This run uses the IHP SG13G2 PDK with a modified .lib file. The gates' delay, capacitance and power values were changed, so the results differ from those of the original IHP SG13G2. The other PDK files (.lef, .gds, wire RC) are unchanged.

$ cat src/rtl/clockport_pkg.sv
// Shared types and constants for the clockport read-direction data path.
// Latency: n/a (declarations only).
// Backpressure: n/a.
package clockport_pkg;

  // Default bus width of the clockport data path.
  localparam int CP_DW = 8;

  // Value presented on the bus when a read finds the FIFO empty.
  localparam logic [CP_DW-1:0] CP_IDLE_DATA = 8'hFF;

  // Read-access sequencer states.
  typedef enum logic [1:0] {
    CP_IDLE    = 2'd0,
    CP_DRIVE   = 2'd1,
    CP_RELEASE = 2'd2
  } cp_state_t;

endpackage

$ cat src/rtl/cp_sync2.sv
// Two-flop synchroniser for an asynchronous single-bit strobe.
// Latency: 2 clk from input change to q.
// Backpressure: none; free-running.
// Ports: clk, rst_n (sync, active-low), d (async in), q (synchronised out).
module cp_sync2 #(
  parameter logic RST_VAL = 1'b1
) (
  input  logic clk,
  input  logic rst_n,
  input  logic d,
  output logic q
);

  logic meta;

  always_ff @(posedge clk) begin
    if (!rst_n) begin
      meta <= RST_VAL;
      q    <= RST_VAL;
    end else begin
      meta <= d;
      q    <= meta;
    end
  end

endmodule

$ cat src/rtl/clockport_read_port.sv
// Pi-side byte FIFO drained one byte per Amiga clockport read access.
// Latency: strobe edge to cp_oe_n change 3 clk; push visible in pi_level after 1 clk.
// Backpressure: pi_full advertises a full FIFO; pushes while full are dropped and flagged.
// Ports: clk, rst_n; Pi side pi_data/pi_wr/pi_full/pi_level/pi_overflow;
//        clockport side cp_cs_n/cp_rd_n (async) -> cp_d/cp_oe_n/cp_underrun; clr_flags.
module clockport_read_port
  import clockport_pkg::*;
#(
  parameter int DEPTH = 16,
  parameter int DW    = CP_DW
) (
  input  logic                   clk,
  input  logic                   rst_n,
  input  logic [DW-1:0]          pi_data,
  input  logic                   pi_wr,
  output logic                   pi_full,
  output logic [$clog2(DEPTH):0] pi_level,
  output logic                   pi_overflow,
  input  logic                   cp_cs_n,
  input  logic                   cp_rd_n,
  output logic [DW-1:0]          cp_d,
  output logic                   cp_oe_n,
  output logic                   cp_underrun,
  input  logic                   clr_flags
);

  localparam int             AW        = $clog2(DEPTH);
  localparam logic [AW:0]    DEPTH_L   = (AW + 1)'(DEPTH);
  localparam logic [DW-1:0]  IDLE_DATA = DW'(CP_IDLE_DATA);

  // Strobe synchronisers
  logic cs_sync;
  logic rd_sync;
  logic access;

  cp_sync2 #(.RST_VAL(1'b1)) u_sync_cs (
    .clk   (clk),
    .rst_n (rst_n),
    .d     (cp_cs_n),
    .q     (cs_sync)
  );

  cp_sync2 #(.RST_VAL(1'b1)) u_sync_rd (
    .clk   (clk),
    .rst_n (rst_n),
    .d     (cp_rd_n),
    .q     (rd_sync)
  );

  assign access = !cs_sync && !rd_sync;

  // FIFO: extra pointer MSB separates full from empty.
  logic [DW-1:0] mem [DEPTH];
  logic [AW:0]   wr_ptr;
  logic [AW:0]   rd_ptr;
  logic [AW:0]   level;
  logic          fifo_full;
  logic          fifo_empty;
  logic          push;
  logic          pop;

  cp_state_t state;
  // Set when the current access found the FIFO empty; such an access must
  // not consume a byte that arrives while it is being driven.
  logic      started_empty;

  assign level      = wr_ptr - rd_ptr;
  assign fifo_full  = (level == DEPTH_L);
  assign fifo_empty = (level == '0);
  assign push       = pi_wr && !fifo_full;
  assign pop        = (state == CP_DRIVE) && !access && !started_empty;

  assign pi_full  = fifo_full;
  assign pi_level = level;

  always_ff @(posedge clk) begin
    if (!rst_n) begin
      wr_ptr <= '0;
      rd_ptr <= '0;
    end else begin
      if (push) wr_ptr <= wr_ptr + 1'b1;
      if (pop)  rd_ptr <= rd_ptr + 1'b1;
    end
  end

  // Storage needs no reset; validity is tracked by the pointers.
  always_ff @(posedge clk) begin
    if (push) mem[wr_ptr[AW-1:0]] <= pi_data;
  end

  // Read-access sequencer with registered bus outputs.
  always_ff @(posedge clk) begin
    if (!rst_n) begin
      state         <= CP_IDLE;
      cp_oe_n       <= 1'b1;
      cp_d          <= IDLE_DATA;
      started_empty <= 1'b0;
    end else begin
      unique case (state)
        CP_IDLE: begin
          cp_oe_n <= 1'b1;
          if (access) begin
            state         <= CP_DRIVE;
            cp_oe_n       <= 1'b0;
            started_empty <= fifo_empty;
            cp_d          <= fifo_empty ? IDLE_DATA : mem[rd_ptr[AW-1:0]];
          end
        end
        CP_DRIVE: begin
          if (!access) begin
            state   <= CP_RELEASE;
            cp_oe_n <= 1'b1;
          end
        end
        CP_RELEASE: begin
          // One-clk gap guarantees each access pops exactly once.
          state   <= CP_IDLE;
          cp_oe_n <= 1'b1;
        end
        default: begin
          state   <= CP_IDLE;
          cp_oe_n <= 1'b1;
        end
      endcase
    end
  end

  // Sticky flags; a same-cycle set wins over clr_flags.
  logic overflow_set;
  logic underrun_set;

  assign overflow_set = pi_wr && fifo_full;
  assign underrun_set = (state == CP_IDLE) && access && fifo_empty;

  always_ff @(posedge clk) begin
    if (!rst_n) begin
      pi_overflow <= 1'b0;
      cp_underrun <= 1'b0;
    end else begin
      if (overflow_set)   pi_overflow <= 1'b1;
      else if (clr_flags) pi_overflow <= 1'b0;
      if (underrun_set)   cp_underrun <= 1'b1;
      else if (clr_flags) cp_underrun <= 1'b0;
    end
  end

endmodule
$ cat config.mk
export PLATFORM = ihp-sg13g2
export DESIGN_NAME = clockport_read_port
export DESIGN_NICKNAME = d
export VERILOG_FILES = /design/src/rtl/clockport_pkg.sv /design/src/rtl/cp_sync2.sv /design/src/rtl/clockport_read_port.sv
export SDC_FILE = /design/constraint.sdc
export NUM_CORES = 1
export LEC_CHECK = 0
export BUFFER_PORTS_ARGS = -buffer_cell sg13g2_buf_4
export CELL_PAD_IN_SITES_DETAIL_PLACEMENT = 0
export CELL_PAD_IN_SITES_GLOBAL_PLACEMENT = 1
export CORE_MARGIN = 35
export CORE_UTILIZATION = 50
export CTS_CLUSTER_DIAMETER = 80
export CTS_CLUSTER_SIZE = 5
export DETAILED_ROUTE_END_ITERATION = 6
export LIB_FILES = /design/modified/sg13g2_stdcell_typ_1p20V_25C.lib
export PLACE_DENSITY = 0.85
export RECOVER_POWER = 50
export SLEW_MARGIN = 10
export SYNTH_ARGS = -nofsm -noshare
export SYNTH_HDL_FRONTEND = slang
export SYNTH_SLANG_ARGS = --single-unit
$ cat constraint.sdc
create_clock -name clk -period 3.1 [get_ports clk]
set_clock_uncertainty 0.1 [all_clocks]
set_input_delay 0.31 -clock clk [delete_from_list [all_inputs] [get_ports clk]]
set_output_delay 0.31 -clock clk [all_outputs]
set_load 0.01 [all_outputs]
$ cat ihp-sg13g2_excerpts/config.mk
# Some lines of ihp-sg13g2/config.mk
# The design's config.mk overrides what is set with ?=.
export DONT_USE_CELLS += \
sg13g2_lgcp_1 \
sg13g2_sighold \
sg13g2_slgcp_1 \
sg13g2_dfrbp_2
export IO_PLACER_V ?= Metal2
export IO_PLACER_H ?= Metal3
export CORE_MARGIN ?= 17.5
export PLACE_DENSITY ?= 0.65
export MIN_ROUTING_LAYER    ?= Metal2
export MAX_ROUTING_LAYER    ?= Metal5
$ cat ihp-sg13g2_excerpts/tech.lef
# Some lines of ihp-sg13g2/lef/sg13g2_tech.lef
LAYER Metal2
  TYPE ROUTING ;
  DIRECTION VERTICAL ;
  PITCH 0.48 ;
  WIDTH 0.20 ;
END Metal2
LAYER Metal3
  TYPE ROUTING ;
  DIRECTION HORIZONTAL ;
  PITCH 0.42 ;
  WIDTH 0.20 ;
END Metal3
LAYER Metal4
  TYPE ROUTING ;
  DIRECTION VERTICAL ;
  PITCH 0.48 ;
  WIDTH 0.20 ;
END Metal4
LAYER Metal5
  TYPE ROUTING ;
  DIRECTION HORIZONTAL ;
  PITCH 0.42 ;
  WIDTH 0.20 ;
END Metal5
# Some lines of ihp-sg13g2/lef/sg13g2_stdcell.lef
SITE CoreSite
  CLASS CORE ;
  SIZE 0.48 BY 3.78 ;
END CoreSite
$ cat ihp-sg13g2_excerpts/setRC.tcl
# Some lines of ihp-sg13g2/setRC.tcl
# Resistance in kohm and capacitance in pF, per um of wire. Final timing uses extracted values instead.
set_layer_rc -layer Metal2 -resistance 2.53519E-03 -capacitance 1.69121E-04
set_layer_rc -layer Metal3 -resistance 1.54329E-03 -capacitance 1.82832E-04
set_layer_rc -layer Metal4 -resistance 6.31424E-04 -capacitance 1.66454E-04
set_layer_rc -layer Metal5 -resistance 6.84051E-04 -capacitance 8.57431E-05
set_wire_rc -signal -resistance 2.07259E-03 -capacitance 1.73072E-04
set_wire_rc -clock -resistance 2.48603E-03 -capacitance 1.44812E-04
$ cat ihp-sg13g2_excerpts/modified/cells.lib
/* modified .lib: these are not the original PDK's values */
/* Excerpt of the modified library that the flow read. Cells: for some kinds of gate, the type with
   the most instances after synthesis (run 1). It also covers part of the worst setup path after
   synthesis (run 1). Some of that path's arcs have their delay table, with only the index points
   near the path's slews and loads. Where several tables fit an arc's edges, the slowest sets its
   delay; tables that set no delay on this path are left out. The other tables are samples, cut to
   their first index points. Everything else is left out. */
/* /design/modified/sg13g2_stdcell_typ_1p20V_25C.lib (modified) */
library (sg13g2_stdcell_typ_1p20V_25C) {
  delay_model : table_lookup;
  capacitive_load_unit (1,pf);
  leakage_power_unit : "1pW";
  time_unit : "1ns";
  voltage_unit : "1V";
  nom_voltage : 1.2;
  power_lut_template (POWER_7x7ds1) {
    variable_1 : input_transition_time;
    variable_2 : total_output_net_capacitance;
  }
  lu_table_template (TIMING_DELAY_7x7ds1) {
    variable_1 : input_net_transition;
    variable_2 : total_output_net_capacitance;
  }
  power_lut_template (passive_POWER_7x1ds1) {
    variable_1 : input_transition_time;
  }
  cell (sg13g2_a21o_2) {
    area : 14.5152;
    pin (X) {
      direction : "output";
      function : "((A1*A2)+B1)";
      max_capacitance : 0.6;
      timing () {
        related_pin : "A2";
        timing_sense : positive_unate;
        timing_type : combinational;
        when : "!B1";
        cell_fall (TIMING_DELAY_7x7ds1) {
          index_1 ("0.0186, 0.0966");
          index_2 ("0.001, 0.0468");
          values ( \
            "0.136998, 0.221368", \
            "0.171942, 0.256377" \
          );
        }
      }
    }
    pin (A1) {
      direction : "input";
      capacitance : 0.00278278;
    }
    pin (A2) {
      direction : "input";
      capacitance : 0.00277668;
    }
    pin (B1) {
      direction : "input";
      capacitance : 0.00263859;
    }
  }
  cell (sg13g2_a21oi_1) {
    area : 9.072;
    cell_leakage_power : 122.49;
    pin (Y) {
      direction : "output";
      function : "!((A1*A2)+B1)";
      max_capacitance : 0.3;
    }
    pin (A1) {
      direction : "input";
      capacitance : 0.00289336;
    }
    pin (A2) {
      direction : "input";
      capacitance : 0.00292751;
    }
    pin (B1) {
      direction : "input";
      capacitance : 0.00276316;
    }
  }
  cell (sg13g2_and2_1) {
    area : 9.072;
    cell_leakage_power : 151.371;
    pin (X) {
      direction : "output";
      function : "(A*B)";
      max_capacitance : 0.3;
    }
    pin (A) {
      direction : "input";
      capacitance : 0.00284767;
    }
    pin (B) {
      direction : "input";
      capacitance : 0.00284045;
    }
  }
  cell (sg13g2_and4_2) {
    area : 16.3296;
    pin (X) {
      direction : "output";
      function : "(A*B*C*D)";
      max_capacitance : 0.6;
      timing () {
        related_pin : "D";
        timing_sense : positive_unate;
        timing_type : combinational;
        cell_rise (TIMING_DELAY_7x7ds1) {
          index_1 ("0.0186, 0.0966");
          index_2 ("0.001, 0.0468, 0.078");
          values ( \
            "0.201588, 0.320329, 0.37733", \
            "0.23592, 0.355109, 0.412487" \
          );
        }
      }
    }
    pin (A) {
      direction : "input";
      capacitance : 0.00265851;
    }
    pin (B) {
      direction : "input";
      capacitance : 0.00279169;
    }
    pin (C) {
      direction : "input";
      capacitance : 0.00278924;
    }
    pin (D) {
      direction : "input";
      capacitance : 0.00279675;
    }
  }
  cell (sg13g2_buf_1) {
    area : 7.2576;
    cell_leakage_power : 103.698;
    pin (X) {
      direction : "output";
      function : "A";
      max_capacitance : 0.3;
      internal_power () {
        related_pin : "A";
        rise_power (POWER_7x7ds1) {
          index_1 ("0.0186, 0.0966");
          index_2 ("0.001, 0.0234");
          values ( \
            "0.00371437, 0.00398087", \
            "0.00353798, 0.00375642" \
          );
        }
      }
    }
    pin (A) {
      direction : "input";
      capacitance : 0.00210495;
    }
  }
  cell (sg13g2_buf_8) {
    area : 23.5872;
    pin (X) {
      direction : "output";
      function : "A";
      max_capacitance : 2.4;
      timing () {
        related_pin : "A";
        timing_sense : positive_unate;
        timing_type : combinational;
        cell_rise (TIMING_DELAY_7x7ds1) {
          index_1 ("0.0186, 0.0966");
          index_2 ("0.001, 0.1872, 0.312");
          values ( \
            "0.0525182, 0.120988, 0.162223", \
            "0.0880578, 0.157633, 0.198728" \
          );
        }
      }
    }
    pin (A) {
      direction : "input";
      capacitance : 0.00796618;
    }
  }
  cell (sg13g2_dfrbpq_1) {
    area : 48.9888;
    cell_leakage_power : 433.939;
    pin (Q) {
      direction : "output";
      function : "IQ";
      max_capacitance : 0.3;
      timing () {
        related_pin : "CLK";
        timing_sense : non_unate;
        timing_type : rising_edge;
        cell_fall (TIMING_DELAY_7x7ds1) {
          index_1 ("0.0186, 0.0966, 0.174");
          index_2 ("0.001, 0.0234");
          values ( \
            "0.148114, 0.200753", \
            "0.184218, 0.236979", \
            "0.20849, 0.261223" \
          );
        }
      }
    }
    pin (CLK) {
      direction : "input";
      capacitance : 0.00238192;
      internal_power () {
        rise_power (passive_POWER_7x1ds1) {
          index_1 ("0.0186, 0.0966");
          values ( \
            "0.0128143, 0.0123662" \
          );
        }
      }
    }
    pin (D) {
      direction : "input";
      capacitance : 0.00122087;
    }
    pin (RESET_B) {
      direction : "input";
      capacitance : 0.00437453;
    }
    ff (IQ,IQN) {
      clear : "RESET_B'";
      clocked_on : "CLK";
      next_state : "D";
    }
  }
  cell (sg13g2_inv_2) {
    area : 7.2576;
    cell_leakage_power : 158.705;
    pin (Y) {
      direction : "output";
      function : "!(A)";
      max_capacitance : 0.6;
      timing () {
        related_pin : "A";
        timing_sense : negative_unate;
        timing_type : combinational;
        cell_rise (TIMING_DELAY_7x7ds1) {
          index_1 ("0.0186, 0.0966, 0.174");
          index_2 ("0.001, 0.0468");
          values ( \
            "0.0121596, 0.0573254", \
            "0.0228912, 0.0861669", \
            "0.028102, 0.108871" \
          );
        }
      }
    }
    pin (A) {
      direction : "input";
      capacitance : 0.00556138;
    }
  }
  cell (sg13g2_mux2_1) {
    area : 18.144;
    cell_leakage_power : 219.242;
    pin (X) {
      direction : "output";
      function : "(!S*A0)+(S*A1)";
      max_capacitance : 0.3;
      timing () {
        related_pin : "A0";
        timing_sense : positive_unate;
        timing_type : combinational;
        cell_rise (TIMING_DELAY_7x7ds1) {
          index_1 ("0.0186, 0.0966, 0.174");
          index_2 ("0.001, 0.0234");
          values ( \
            "0.0552114, 0.104564", \
            "0.0800298, 0.129615", \
            "0.0969185, 0.147128" \
          );
        }
      }
      internal_power () {
        related_pin : "S";
        rise_power (POWER_7x7ds1) {
          index_1 ("0.0186, 0.0966, 0.174");
          index_2 ("0.001, 0.0234, 0.039");
          values ( \
            "0.00889523, 0.00926822, 0.00929517", \
            "0.00880572, 0.0091598, 0.00921703", \
            "0.00877515, 0.00905984, 0.0091202" \
          );
        }
      }
    }
    pin (A0) {
      direction : "input";
      capacitance : 0.00219663;
    }
    pin (A1) {
      direction : "input";
      capacitance : 0.00227884;
    }
    pin (S) {
      direction : "input";
      capacitance : 0.00398974;
    }
  }
  cell (sg13g2_nand3_1) {
    area : 9.072;
    cell_leakage_power : 117.699;
    pin (Y) {
      direction : "output";
      function : "!(A*B*C)";
      max_capacitance : 0.3;
      timing () {
        related_pin : "A";
        timing_sense : negative_unate;
        timing_type : combinational;
        cell_rise (TIMING_DELAY_7x7ds1) {
          index_1 ("0.0186, 0.0966, 0.174");
          index_2 ("0.001, 0.0234, 0.039");
          values ( \
            "0.0166521, 0.0581017, 0.0862069", \
            "0.0320412, 0.0860392, 0.115048", \
            "0.0396776, 0.10824, 0.140592" \
          );
        }
      }
    }
    pin (A) {
      direction : "input";
      capacitance : 0.0024766;
    }
    pin (B) {
      direction : "input";
      capacitance : 0.00258816;
    }
    pin (C) {
      direction : "input";
      capacitance : 0.00256209;
    }
  }
  cell (sg13g2_nor2_1) {
    area : 7.2576;
    cell_leakage_power : 89.5574;
    pin (Y) {
      direction : "output";
      function : "!(A+B)";
      max_capacitance : 0.3;
    }
    pin (A) {
      direction : "input";
      capacitance : 0.00319271;
    }
    pin (B) {
      direction : "input";
      capacitance : 0.00306501;
    }
  }
  cell (sg13g2_nor4_2) {
    area : 21.7728;
    pin (Y) {
      direction : "output";
      function : "!(A+B+C+D)";
      max_capacitance : 0.6;
      timing () {
        related_pin : "D";
        timing_sense : negative_unate;
        timing_type : combinational;
        cell_fall (TIMING_DELAY_7x7ds1) {
          index_1 ("0.0186, 0.0966, 0.174");
          index_2 ("0.001, 0.0468");
          values ( \
            "0.0268823, 0.0868035", \
            "0.0539003, 0.140162", \
            "0.0679809, 0.180167" \
          );
        }
      }
    }
    pin (A) {
      direction : "input";
      capacitance : 0.00604682;
    }
    pin (B) {
      direction : "input";
      capacitance : 0.00600302;
    }
    pin (C) {
      direction : "input";
      capacitance : 0.00595566;
    }
    pin (D) {
      direction : "input";
      capacitance : 0.00581067;
    }
  }
  cell (sg13g2_o21ai_1) {
    area : 9.072;
    cell_leakage_power : 101.312;
    pin (Y) {
      direction : "output";
      function : "!((A1+A2)*B1)";
      max_capacitance : 0.3;
      timing () {
        related_pin : "A2";
        timing_sense : negative_unate;
        timing_type : combinational;
        cell_rise (TIMING_DELAY_7x7ds1) {
          index_1 ("0.0186, 0.0966");
          index_2 ("0.001, 0.0234, 0.039");
          values ( \
            "0.0573141, 0.212037, 0.317261", \
            "0.0861395, 0.246952, 0.352522" \
          );
        }
      }
    }
    pin (A1) {
      direction : "input";
      capacitance : 0.00289953;
    }
    pin (A2) {
      direction : "input";
      capacitance : 0.00287292;
    }
    pin (B1) {
      direction : "input";
      capacitance : 0.00276028;
    }
  }
  cell (sg13g2_or4_1) {
    area : 14.5152;
    cell_leakage_power : 184.922;
    pin (X) {
      direction : "output";
      function : "(A+B+C+D)";
      max_capacitance : 0.3;
      timing () {
        related_pin : "A";
        timing_sense : positive_unate;
        timing_type : combinational;
        cell_fall (TIMING_DELAY_7x7ds1) {
          index_1 ("0.0186, 0.0966, 0.174");
          index_2 ("0.001, 0.0234");
          values ( \
            "0.214274, 0.314286", \
            "0.244386, 0.344374", \
            "0.266109, 0.366817" \
          );
        }
      }
    }
    pin (A) {
      direction : "input";
      capacitance : 0.00222555;
    }
    pin (B) {
      direction : "input";
      capacitance : 0.00214755;
    }
    pin (C) {
      direction : "input";
      capacitance : 0.00211938;
    }
    pin (D) {
      direction : "input";
      capacitance : 0.00204877;
    }
  }
  cell (sg13g2_tiehi) {
    area : 7.2576;
    cell_leakage_power : 54.0015;
    pin (L_HI) {
      direction : "output";
      function : "1";
    }
  }
  cell (sg13g2_xnor2_1) {
    area : 14.5152;
    cell_leakage_power : 194.767;
    pin (Y) {
      direction : "output";
      function : "!(A^B)";
      max_capacitance : 0.3;
      timing () {
        related_pin : "A";
        timing_sense : non_unate;
        timing_type : combinational;
        cell_rise (TIMING_DELAY_7x7ds1) {
          index_1 ("0.0186, 0.0966");
          index_2 ("0.001, 0.0234, 0.039");
          values ( \
            "0.0440608, 0.150996, 0.223841", \
            "0.0663696, 0.177052, 0.250192" \
          );
        }
      }
    }
    pin (A) {
      direction : "input";
      capacitance : 0.00449743;
    }
    pin (B) {
      direction : "input";
      capacitance : 0.00407065;
    }
  }
}
# results with the modified .lib
# Word-level counts from Yosys, hierarchy flattened
# Memory sizes are Yosys's and may differ from the RTL's. A register that Yosys moved wholly into a read port is not among the register bits.
# Cells that the tools add are included.
[word_totals]
regBits = 28
mem_count = 1
ramBits = 128
romBits = 0
out_inout_bits = 17
latchBits = 0
[classes]
order_cmp = 0
addsub = 3
multipliers = 0
n_bitwise = 0
eq_ne = 4
reduce_logical = 18
shift = 0
div_mod_pow = 0
mux = 14
[mem_list]
columns = ["memory", "depth", "word_bits", "read_ports", "rd_ports_with_merged_regs", "wr", "line_no", "rtl"]
rows = [
  ["mem", 16, 8, 1, 1, 1, "clockport_read_port.sv:53", "logic [DW-1:0] mem [DEPTH];"],
]
[op_table]
columns = ["operator", "n"]
rows = [
  ["5-bit by 1-bit adder with 5-bit output (second input constant)", 2],
  ["4-bit 2-to-1 mux", 2],
  ["8-bit 2-to-1 mux", 1],
  ["1-bit logical AND", 7],
  ["1-bit 2-to-1 mux", 7],
  ["5-bit equality test (second input constant)", 1],
  ["1-bit logical NOT", 5],
  ["5-bit logical NOT", 1],
  ["5-bit subtractor", 1],
  ["2-bit 2-to-1 mux", 2],
  ["2-bit != test (second input constant)", 2],
  ["2-bit case mux with 2 select lines", 1],
  ["2-bit AND reduction", 2],
  ["2-bit nonzero test", 2],
  ["2-bit by 1-bit equality test with 1-bit output (second input constant)", 1],
  ["2-bit logical NOT", 1],
  ["1-bit case mux with 2 select lines", 1],
]

# Depth between registers and ports, before layout
# Gate-level depths: netlist (run 1).
[logic_depth]
depth_word = 7
depth_mapped = 10

# Hierarchy
# A second synthesis (run 1) with hierarchy kept.
[hier_totals]
hier_cells = 593
hier_area_um2 = 14248.5
[modules_own_cells]
columns = ["mod", "area_each_um2", "seq_area_each_um2", "cells_per_inst", "instances"]
rows = [
  ["clockport_read_port", 14001.7, 7642.3, 583, 1],
  ["cp_sync2", 123.4, 98.0, 5, 2],
]

# Worst setup path after synthesis (run 1)
# OpenSTA, ideal clock, no wires.
[synth_path]
kind = "register -> register"
startpoint = "register rd_ptr[1]"
endpoint = "register wr_ptr[0]"
period_less_slack_ns = 1.430
stages_incl_launch_ff = 9
n_path_buf = 2
setup_slack_ns = 1.670
required_time_ns = 2.879
t_arrival_ns = 1.209
path_cell_list = "dfrbpq_1 -> buf_16 -> nor2b_2 -> a21o_2 -> o21ai_1 -> and4_2 -> buf_8 -> nor4_2 -> or4_1"
[synth_via]
elab_chain_cells = 4
[synth_rtl]
columns = ["element", "line_no", "rtl"]
rows = [
  ["start: declaration", "clockport_read_port.sv:55", "logic [AW:0] rd_ptr;"],
  ["start signal: assignment", "clockport_read_port.sv:82", "if (pop) rd_ptr <= rd_ptr + 1'b1;"],
  ["5-bit subtractor", "clockport_read_port.sv:67", "assign level = wr_ptr - rd_ptr;"],
  ["5-bit equality test", "clockport_read_port.sv:68", "assign fifo_full = (level == DEPTH_L);"],
  ["1-bit logical NOT", "clockport_read_port.sv:70", "assign push = pi_wr && !fifo_full;"],
  ["1-bit logical AND", "clockport_read_port.sv:70", ""],
  ["end signal: assignment", "clockport_read_port.sv:81", "if (push) wr_ptr <= wr_ptr + 1'b1;"],
  ["end: declaration", "clockport_read_port.sv:54", "logic [AW:0] wr_ptr;"],
]
# Every way passes these cells.
# A chain may end at the register's enable or synchronous reset.

# Worst setup path after layout (run 1)
[layout_path]
startpoint = "register wr_ptr[1]"
endpoint = "memory mem[3][3] in the netlist's numbering"
[layout_via]
elab_chain_cells = 6
[layout_rtl]
columns = ["element", "line_no", "rtl"]
rows = [
  ["5-bit subtractor", "clockport_read_port.sv:67", ""],
  ["5-bit equality test", "clockport_read_port.sv:68", ""],
  ["1-bit logical NOT", "clockport_read_port.sv:70", ""],
  ["1-bit logical AND", "clockport_read_port.sv:70", ""],
  ["1-bit 2-to-1 mux", "clockport_read_port.sv:88", "if (push) mem[wr_ptr[AW-1:0]] <= pi_data;"],
  ["1-bit 2-to-1 mux (not written as such)", "clockport_read_port.sv:88", ""],
  ["end: declaration", "clockport_read_port.sv:53", ""],
]
# Parallel ways exist; a longest one is shown, timed or not.

# The excerpt's cells in the synthesized netlist (run 1)
[synth_cells_by_type]
columns = ["cell", "n", "area_um2"]
rows = [
  ["dfrbpq_1", 160, 7838.2],
  ["mux2_1", 132, 2395.0],
  ["buf_1", 25, 181.4],
  ["nor2_1", 23, 166.9],
  ["a21oi_1", 18, 163.3],
  ["nand3_1", 17, 154.2],
  ["o21ai_1", 15, 136.1],
  ["buf_8", 7, 165.1],
  ["xnor2_1", 7, 101.6],
  ["and2_1", 5, 45.4],
  ["inv_2", 3, 21.8],
  ["nor4_2", 2, 43.5],
  ["and4_2", 1, 16.3],
  ["a21o_2", 1, 14.5],
  ["or4_1", 1, 14.5],
  ["tiehi", 1, 7.3],
  ["types not in the excerpt (20)", 142, 2683.5],
  ["all cells", 560, 14148.7],
]

# Cell delays on the worst setup path before layout (run 1)
# OpenSTA, ideal clock, no wires.
[synth_launch]
kind = "register -> register"
launch_clock_arrival_ns = 0.0000
[synth_arcs]
columns = ["cell", "pins", "edge_in_out", "input_slew_ns", "fanout", "output_load_pF", "arc_delay_ns", "out_arrival_ns"]
rows = [
  ["dfrbpq_1", "CLK to Q", "rise to fall", 0.0000, 1, 0.0156, 0.1738, 0.1738],
  ["buf_16", "A to X", "fall to fall", 0.0541, 6, 0.0205, 0.0784, 0.2522],
  ["nor2b_2", "B_N to Y", "fall to fall", 0.0198, 3, 0.0086, 0.0918, 0.3441],
  ["a21o_2", "A2 to X", "fall to fall", 0.0399, 4, 0.0111, 0.1652, 0.5092],
  ["o21ai_1", "A2 to Y", "fall to rise", 0.0468, 2, 0.0056, 0.0996, 0.6088],
  ["and4_2", "D to X", "rise to rise", 0.0925, 2, 0.0111, 0.2605, 0.8692],
  ["buf_8", "A to X", "rise to rise", 0.0698, 10, 0.0334, 0.0879, 0.9571],
  ["nor4_2", "D to Y", "rise to fall", 0.0303, 1, 0.0022, 0.0326, 0.9898],
  ["or4_1", "A to X", "fall to fall", 0.0301, 1, 0.0012, 0.2197, 1.2095],
]
[synth_capture]
t_arrival_ns = 1.2095
required_time_ns = 2.8794
setup_slack_ns = 1.6699

# results with the modified .lib
==> results.md, run 1 <==
- Clock Path Buffers: 3
- Total Power: 0.005743 W
- Critical path class: reg -> reg
- CTS Root Cell: buf_8
- Setup crit end kind: flop
- Metal3 wire len: 11.63 mm
- Max stage delay on crit path: 0.51 ns
- Total of max-cap violations: 0
- Worst Hold Class: in -> reg
- Max Slew Vio Count: 0
- Unique masters post-synth: 36
- Post-Synthesis Cells: 560
- Worst IR Drop VDD: 4.992 mV
- DIE HEIGHT: 238.2 um
- Wl on Metal2: 12.01 mm
- Worst R2R End: mem[3][3]
- Metal4 wire length: 310 um
- FP Rows: 43
- Max-fanout violation count: 1
- Failing checks: max-fanout violations
- Clock transition at the registers of the reported paths: 0.02 ns
- Worst-Skew Late Latency: 0.33 ns
- Initial antenna violation count: 0
- HPWL reported at the end of detailed placement: 17.90 mm
- Worst-Margin Slew: 0.6735 ns
- RSZ-0062 raised after global routing: no
- Final WL: 23.95 mm
- Wire per inst: 30.39 um
- CTS resizes: 0
- Overflow after GRT: 0
- Syn. warnings: 1
- Fin. Hold Viols: 0
- # Taps: 0
- Clock sink count: 160
- Post-synthesis sequential area ratio: 55.40%
- Final period util: 68.63%
- Antenna viol nets, final: 0
- Slowest cell on the critical path: a21oi_1
- Max Freq: 470.1 MHz
- Static leakage: 716.6 nW
- Vias in the first global route: 5243
- # port buffers: 30
- Avg Cell Area, Syn: 25.27 um2
- Hold path startpoint: pi_data[3]
- Synthesis-stage register bit count: 160
- Diodes inserted: 0
- Starting Density: 51.81%
- Power density over cell area: 343.4 nW/um2
- Final setup fails: 0
- Flop-to-flop setup slack: 0.97 ns
- Nets: 804
- Worst Hold Endpoint: mem[0][3]
- Highest metal used: Metal4
- GR Util All Layers: 5.610%
- Vias post-DR: 4735
- First-pass GRT wire length: 37.27 mm
- Setup Buffers After CTS: 0
- Max_slew headroom: 73.14%
- CP Cell Sequence: nor2b_1 > nor3_1 > o21ai_1 > nand4_1 > buf_1 > a21oi_1 > mux2_1
- Critical path peak fanout: 8
- DRC Markers: 0
- R2R depth: 7
- Outcome: finished with violations
- Setup TNS: 0 ns
- Vias/cell: 6.009
- Tmin final: 2.127 ns
- CTS Buf Count: 49
- DR iter-0 viols: 195
- Layout cell share with drive strength beyond 1: 9.010%
- Die width: 238.2 um
- CTS tree: built
- Critical register-to-register path startpoint: wr_ptr[1]
- Most used DFF post-synth: dfrbpq_1
- Drt pass-1 iters: 4
- H-tree levels: 5
- Die area: 56750 um2
- Cell Area, Synth: 14150 um2
- Layout area overhead: 18.21%
- I/O pin total: 31
- Crit path DAT: 2.24 ns
- Area of the core: 27310 um2
- Hold Path Stages: 2
- Worst EP required: 3.22 ns
- Largest net degree at the start of global routing: 17
- Global placer's final weighted congestion: 0.4949
- Setup crit start kind: flop
==> cell families after synthesis <==
| kind of cell | synth area share, % |
|---|---|
| XOR/XNOR | 1.128 |
| AO/OA/AOI/OAI | 2.937 |
| buffers and inverters | 5.206 |
| AND/OR/NAND/NOR | 7.579 |
| flip-flops | 55.40 |
| multiplexers | 27.70 |
| other | 0.05130 |
==> state kept, by name, indices dropped and copies added (netlist names), named ones only <==
register / count
started_empty: 1
u_sync_rd.q: 1
cp_underrun: 1
u_sync_cs.meta: 1
rd_ptr: 5
wr_ptr: 5
cp_d: 8
u_sync_cs.q: 1
state: 2
u_sync_rd.meta: 1
pi_overflow: 1
mem: 128
cp_oe_n: 1
==> cells in the final DEF (no fill, tap or decap), types with 2 or more instances in the layout <==
cell type and instances:
mux4_1 40, a21oi_1 24, buf_8 33, tiehi 160, xnor2_1 7, nor4_1 4
nand3_1 17, nor2b_2 2, nor2b_1 13, buf_1 59, buf_16 16, nand4_1 7
xor2_1 4, mux2_1 132, nand2_1 6, dfrbpq_1 160, inv_1 2, nor2_1 23
nor3_1 16, dlygate4sd3_1 2, dlygate4sd2_1 2, o21ai_1 15, buf_4 13, nand2b_1 13
and2_1 5, inv_2 3
==> synthesized netlist by cell type, types with 2 or more instances <==
cell type | n | area share, %
dfrbpq_1 | 160 | 55
a21oi_2 | 7 | 0.72
xnor2_1 | 7 | 0.72
nand2_1 | 6 | 0.31
nand3_1 | 17 | 1.1
buf_2 | 4 | 0.26
nand2b_1 | 13 | 0.83
nor2_1 | 23 | 1.2
mux4_1 | 40 | 11
buf_1 | 25 | 1.3
buf_8 | 7 | 1.2
a21oi_1 | 18 | 1.2
mux2_1 | 132 | 17
nor4_2 | 2 | 0.31
nor2b_1 | 12 | 0.77
buf_4 | 19 | 1.9
o21ai_1 | 15 | 0.96
inv_2 | 3 | 0.15
xor2_1 | 4 | 0.41
nor2b_2 | 3 | 0.27
nor3_1 | 15 | 0.96
nand4_1 | 7 | 0.54
nor4_1 | 3 | 0.23
inv_1 | 2 | 0.077
and2_1 | 5 | 0.32
==> how the worst max path moves through the flow <==
| stage | from | end | slack (ns) | cells past startpoint |
|---|---|---|---|---|
| after floorplan | rd_ptr[1] | wr_ptr[0] | 1.67 | 8 |
| after global placement | wr_ptr[1] | mem[0][4] | 1.16 | 7 |
| after detailed placement | wr_ptr[1] | mem[0][4] | 1.04 | 7 |
| after CTS | wr_ptr[1] | mem[0][2] | 1.02 | 7 |
| after global routing | wr_ptr[1] | mem[0][2] | 0.77 | 7 |
| final | wr_ptr[1] | mem[3][3] | 0.97 | 7 |
==> repair_timing <==
action / 4_1_cts / 5_1_grt
hold buffers: 2 / 0
hold endpoints to repair: 2 / 0
endpoints found under the setup margin: 0 / 0
==> per-stage QoR <==
| stage | cells | worst slack (ns) | utilization, % | hold slack, ns | cell area, um2 |
|---|---|---|---|---|---|
| detailed placement | 737 | 1.038 | 56.23 | 0.1310 | 15350 |
| global route | 788 | 0.7738 | 61.25 | 0.005152 | 16730 |
| finish | 788 | 0.9726 | 61.25 | 0.03574 | 16730 |
| CTS | 788 | 1.023 | 61.85 | 0.01311 | 16890 |
| floorplan | 719 | 1.670 | - | 0.1180 | 15300 |
| global placement | 737 | 1.163 | 56.23 | 0.1279 | 15350 |
==> power breakdown <==
part	switching, W	internal (W)
combinational	0.000172	0.000242
sequential	0.0000776	0.00362
clock	0.000636	0.000992
==> per-layer routing <==
| metal | vias to the layer above | GRT usage (%) |
|---|---|---|
| Metal5 | - | 0 |
| Metal3 | 62 | 9.885 |
| Metal1 | 2489 | - |
| Metal2 | 2184 | 12.80 |
| Metal4 | 0 | 0.01492 |
==> cell type report <==
cell class	instances	area, um2
Fill cell	1306	10580
Sequential cell	160	7838
Multi-Input combinational cell	338	5510
Clock buffer	49	1504
Tie cell	160	1161
Timing Repair Buffer	76	678.6
Inverter	5	32.66
==> critical path: cells and delay by family, from the launching register on <==
family | cells | cell delay, ns
AO/OA/AOI/OAI | 2 | 0.67
AND/OR/NAND/NOR | 3 | 0.62
flip-flops | 1 | 0.24
multiplexers | 1 | 0.20
buffers and inverters | 1 | 0.18
(Power assumes the default switching activity.)
==> inputs of run 2 (changes only) <==
Settings changed: CORE_UTILIZATION 50 to 48.
Clock period 3.1 ns to 1.76 ns, I/O delays scaled along.
# results with the modified .lib
==> results.md, run 2 (same netlist as run 1, synthesis figures left out) <==
- Outcome: finished with violations
- Layout area overhead: 21.47%
- Worst Slack Setup Final: 0.06445 ns (-0.9081 ns)
- DRC Markers: 0 (unchanged)
- Area of the core: 28500 um2 (+4.4%)
- Max_slew headroom: 87.61% (+14 points)
- Max-fanout violation count: 1 (unchanged)
- Combinational share of power: 7.3% (about the same)
- Failing checks: max-fanout violations
- Internal power component: 0.008568 W (+76%)
- Worst-Margin Slew: 0.3106 ns (-0.3629 ns)
- Seq pwr share: 64.5% (about the same)
- Worst Hold Class: reg -> reg
- Worst EP required: 1.48 ns (-1.74 ns)
- Place WS: 0.08307 ns (-0.9549 ns)
- Static leakage: 769.5 nW (+7.4%)
- Initial antenna violation count: 0 (unchanged)
- Placed Instance Area: 15530 um2 (+1.2%)
- FP Rows: 44 (+2.3%)
- First-pass GRT wire length: 36.71 mm (-1.5%)
- Commonest non-fill, non-tap cell in the layout: tiehi
- Max Slew Vio Count: 0 (unchanged)
- Clock sink count: 160 (unchanged)
- Final period util: 96.34%
- Starting Density: 49.64% (-2.2 points)
- Critical register-to-register path startpoint: rd_ptr[2]
- Wire per inst: 28.64 um (-5.8%)
- Psw: 0.001549 W (+75%)
- Vias in the first global route: 5376 (+2.5%)
- Global placer's final weighted congestion: 0.4787 (-3.3%)
- GR Util All Layers: 5.437% (-0.17 points)
- Final setup fails: 0 (unchanged)
- # port buffers: 30 (unchanged)
- DIE HEIGHT: 241.7 um (+1.5%)
- R2R depth: 8 (+1)
- Critical path peak fanout: 6 (-2)
- Setup crit start kind: flop
- Power density over cell area: 588.7 nW/um2 (+71%)
- Nets: 838 (+4.2%)
- Flop-to-flop setup slack: 0.09 ns (-0.88 ns)
- H-tree levels: 5 (unchanged)
- Worst R2R End: mem[13][3]
- Most frequent cells in the layout: 160 x tiehi, 158 x dfrbpq_1, 132 x mux2_1
- CTS tree: built
- Max Freq: 589.8 MHz
- Largest register FFs: 128 (unchanged)
- CTS Root Cell: buf_8
- Drt pass-1 iters: 4 (unchanged)
- I/O pin total: 31 (unchanged)
- Setup crit end kind: output pin
- Metal4 wire length: 309 um (-0.32%)
- Wl on Metal2: 12.27 mm (+2.2%)
- Metal3 wire len: 10.97 mm (-5.7%)
- Final WL: 23.54 mm (-1.7%)
- Vias/cell: 5.903 (-1.8%)
- Total of max-cap violations: 0 (unchanged)
- # Taps: 0 (unchanged)
- DR iter-0 viols: 177 (-9.2%)
- Sw Share: 15.31% (-0.11 points)
- Clock Path Buffers: 3 (unchanged)
- Worst IR Drop VDD: 3.883 mV (-22%)
- Crit path DAT: 1.42 ns (-0.82 ns)
- Worst-Skew Late Latency: 0.34 ns (about the same)
- Vias post-DR: 4852 (+2.5%)
- HPWL reported at the end of detailed placement: 17.34 mm (-3.1%)
- Critical path class: reg -> out
- CTS Buf Count: 49 (unchanged)
- Largest net degree at the start of global routing: 17 (unchanged)
- Fin. Hold Viols: 0 (unchanged)
- Die width: 241.7 um (+1.5%)
- Tmin final: 1.696 ns
- Layout cell share with drive strength beyond 1: 12.65% (+3.6 points)
- Clock Power Share: 28.3% (about the same)
- Antenna viol nets, final: 0 (unchanged)
- Clock transition at the registers of the reported paths: 0.02 ns (about the same)
- Overflow after GRT: 0 (unchanged)
- Critical Path Start: wr_ptr[2]
- Fillers: 1355 (+3.8%)
- Critical Path End: pi_full
- Diodes inserted: 0 (unchanged)
- Design Area, Final: 17190 um2 (+2.8%)
- Die area: 58410 um2 (+2.9%)
run 2: final cells by class:
class,instances,area (um2),share of cell area (%)
flip-flops and latches,160,7842,45.63
multi-input cells,338,5572,32.42
clock buffers,49,1504,8.752
tie cells,160,1161,6.757
repair buffers,110,1074,6.250
inverters,5,32.66,0.1900
run 2: what timing repair did:
item / in CTS / in global routing
resized for setup: 0 / 3
cloned: 0 / 0
setup buffers: 1 / 2
hold endpoints to repair: 43 / 0
pin swaps: 0 / 3
setup endpoints to repair: 1 / 26
hold buffers: 13 / 0
run 2: worst max-delay path: stages, from the launching register on:
cell and delay (ns):
dfrbpq_2 0.20, nor2b_2 0.17, or3_1 0.18, nand4_1 0.13, and4_2 0.20, nor2_1 0.09
buf_4 0.11
run 2: layer usage:
| metal | part of all wire, % | track usage (%) |
|---|---|---|
| Metal2 | 52 | 12.84 |
| Metal3 | 47 | 9.243 |
| Metal4 | 1.3 | 0 |
| Metal5 | 0 | 0 |
run 2: power by group through the flow:
stage | sequential (W) | combinational, W | clock, W
2_1_floorplan | 0.00650 | 0.000587 | 0
3_3_place_gp | 0.00654 | 0.000702 | 0
3_5_place_dp | 0.00656 | 0.000719 | 0
4_1_cts | 0.00652 | 0.000744 | 0.00290
5_1_grt | 0.00655 | 0.000815 | 0.00306
6_report | 0.00652 | 0.000736 | 0.00286
run 2: worst min path at each step:
stage	start	end	slack [ns]	depth (start not counted)
floorplan	u_sync_cs.meta	u_sync_cs.q	0.12	1
global placement	u_sync_rd.meta	u_sync_rd.q	0.12	1
detailed placement	u_sync_rd.meta	u_sync_rd.q	0.12	1
CTS	u_sync_rd.meta	u_sync_rd.q	0.13	1
global route	u_sync_rd.meta	u_sync_rd.q	0.13	1
finish	u_sync_rd.meta	u_sync_rd.q	0.13	1
run 2: metrics by stage:
stage,util (%),hold WS (ns),cells,total power [W],setup TNS (ns)
3_5_place_dp,54.50,0.1232,757,0.007281,0
3_3_place_gp,54.50,0.1229,757,0.007239,0
4_1_cts,60.55,0.1297,820,0.01017,0
6_report,60.30,0.1293,822,0.01012,0
5_1_grt,60.30,0.1317,822,0.01042,-0.01025
2_1_floorplan,-,0.1180,719,0.007084,0
==> inputs of run 3 (changes only) <==
Settings changed: CAP_MARGIN set to 20, CORE_ASPECT_RATIO set to 0.75.
# results with the modified .lib
==> results.md, run 3 (same netlist as run 1, synthesis figures left out) <==
- CP Cell Sequence: nor2b_2 > or3_1 > buf_1 > nand3_1 > and4_2 > nor2_1 > buf_4
- Worst-Skew Late Latency: 0.34 ns (about the same)
- Combinational share of power: 7.4% (about the same)
- Placed Instance Area: 15490 um2 (-0.26%)
- Layout area overhead: 21.66%
- Critical path class: reg -> out
- Worst IR Drop VDD: 6.183 mV (+59%)
- Buffers plus inverters on the worst setup path: 2 (+1)
- Clock Path Buffers: 3 (unchanged)
- CTS Buf Count: 49 (unchanged)
- Design Area, Final: 17210 um2 (+0.16%)
- Clock sink count: 160 (unchanged)
- Internal power component: 0.008573 W (about the same)
- Fillers: 1348 (-0.52%)
- CTS Root Cell: buf_8
- Die width: 268.2 um (+11%)
- Antenna viol nets, final: 0 (unchanged)
- Die area: 58660 um2 (+0.43%)
- Worst Hold Class: reg -> reg
- Vias post-DR: 4785 (-1.4%)
- Starting Density: 49.81% (+0.16 points)
- Initial antenna violation count: 0 (unchanged)
- Failing checks: max-fanout violations
- Tmin final: 1.689 ns (-0.006353 ns)
- Area of the core: 28410 um2 (-0.33%)
- Total of max-cap violations: 0 (unchanged)
- Static leakage: 763.8 nW (-0.74%)
- Final setup fails: 0 (unchanged)
- Seq pwr share: 64.3% (-0.2 points)
- Max_slew headroom: 86.63% (-0.98 points)
- HPWL reported at the end of detailed placement: 18.78 mm (+8.3%)
- Vias/cell: 5.842 (-1.0%)
- Max-fanout violation count: 1 (unchanged)
- Register area: 7845 um2 (about the same)
- Clock transition at the registers of the reported paths: 0.02 ns (about the same)
- H-tree levels: 5 (unchanged)
- Layout cell share with drive strength beyond 1: 12.94% (+0.29 points)
- Max Freq: 592.0 MHz (+0.38%)
- Largest net degree at the start of global routing: 17 (unchanged)
- Wire per inst: 30.12 um (+5.2%)
- Overflow after GRT: 0 (unchanged)
- Highest metal used: Metal4
- Global placer's final weighted congestion: 0.5027 (+5.0%)
- Worst-Margin Slew: 0.3352 ns (+0.02466 ns)
- Wl on Metal2: 11.98 mm (-2.3%)
- # Taps: 0 (unchanged)
- Max stage delay on crit path: 0.21 ns (about the same)
- Slowest cell on the critical path: dfrbpq_2
- CP top delay family: simple AND/OR/NAND/NOR gates
- CTS tree: built
- Final period util: 95.98% (-0.36 points)
- Largest register FFs: 128 (unchanged)
- Fin. Hold Viols: 0 (unchanged)
- Clock Power Share: 28.2% (about the same)
- Max Slew Vio Count: 0 (unchanged)
- Most frequent cells in the layout: 160 x tiehi, 156 x dfrbpq_1, 132 x mux2_1
- Diodes inserted: 0 (unchanged)
- Vias in the first global route: 5402 (+0.48%)
- Metal3 wire len: 12.48 mm (+14%)
- Final WL: 24.67 mm (+4.8%)
- Hold WS: 0.1352 ns (+0.005917 ns)
- DR iter-0 viols: 173 (-2.3%)
- Setup crit start kind: flop
- Metal4 wire length: 206 um (-33%)
- GR Util All Layers: 5.624% (+0.19 points)
- I/O pin total: 31 (unchanged)
- Nets: 835 (-0.36%)
- Setup crit end kind: output pin
- DRC Markers: 0 (unchanged)
- FP Rows: 38 (-14%)
- # port buffers: 30 (unchanged)
- Crit path DAT: 1.41 ns (about the same)
- Psw: 0.001580 W (+2.0%)
- Outcome: finished with violations
- First-pass GRT wire length: 38.40 mm (+4.6%)
- Multi-input logic area: 5583 um2 (+0.20%)
- Commonest non-fill, non-tap cell in the layout: tiehi
- DIE HEIGHT: 218.7 um (-9.5%)
- Drt pass-1 iters: 4 (unchanged)
- Worst EP required: 1.48 ns (about the same)
- Power density over cell area: 589.9 nW/um2 (+0.20%)
- Critical path peak fanout: 7 (+1)
- Sw Share: 15.56% (+0.25 points)
run 3: per-stage QoR:
step           util [%]  total power (W)  setup TNS, ns  worst slack [ns]  instances
3_5_place_dp      54.54         0.007309       -0.02749         -0.006866        749
5_1_grt           60.60          0.01044      -0.008741         -0.008741        819
2_1_floorplan         -         0.007084              0            0.3299        719
3_3_place_gp      54.54         0.007271              0           0.07021        749
4_1_cts           60.71          0.01020              0          0.006365        813
6_report          60.60          0.01015              0           0.07080        819
run 3: worst paths after layout:
| path | cells after the start | slack [ns] | to | startpoint |
|---|---|---|---|---|
| max | 7 | 0.07 | pi_full | wr_ptr[1] |
| min | 1 | 0.14 | u_sync_rd.q | u_sync_rd.meta |
| max reg2reg | 9 | 0.10 | mem[14][2] | wr_ptr[1] |
| min reg2reg | 1 | 0.14 | u_sync_rd.q | u_sync_rd.meta |
run 3: power by group through the flow:
stage                     logic [W]  clock network (W)  registers [W]
after CTS                  0.000756            0.00291        0.00653
final                      0.000756            0.00287        0.00653
after global routing       0.000825            0.00305        0.00657
after detailed placement   0.000734                  0        0.00658
after floorplan            0.000587                  0        0.00650
after global placement     0.000715                  0        0.00656
run 3: layout make-up:
type / instances / share of cell area (%)
sequential: 160 / 45.58
multi-input combinational: 338 / 32.43
clock buffer: 49 / 8.738
tie: 160 / 6.746
timing repair buffer: 107 / 6.314
inverter: 5 / 0.1897
run 3: timing repair:
action,in CTS,in global routing
gates resized for setup,2,10
endpoints found under the hold margin,34,0
setup endpoints to repair,11,59
hold buffers,14,0
setup buffers,1,6
pin swaps,1,4
run 3: per-layer routing:
metal / up-vias / GRT usage (%)
Metal2: 2167 / 12.14
Metal4: 0 / 0
Metal3: 63 / 10.46
Metal5: - / 0
Metal1: 2555 / -
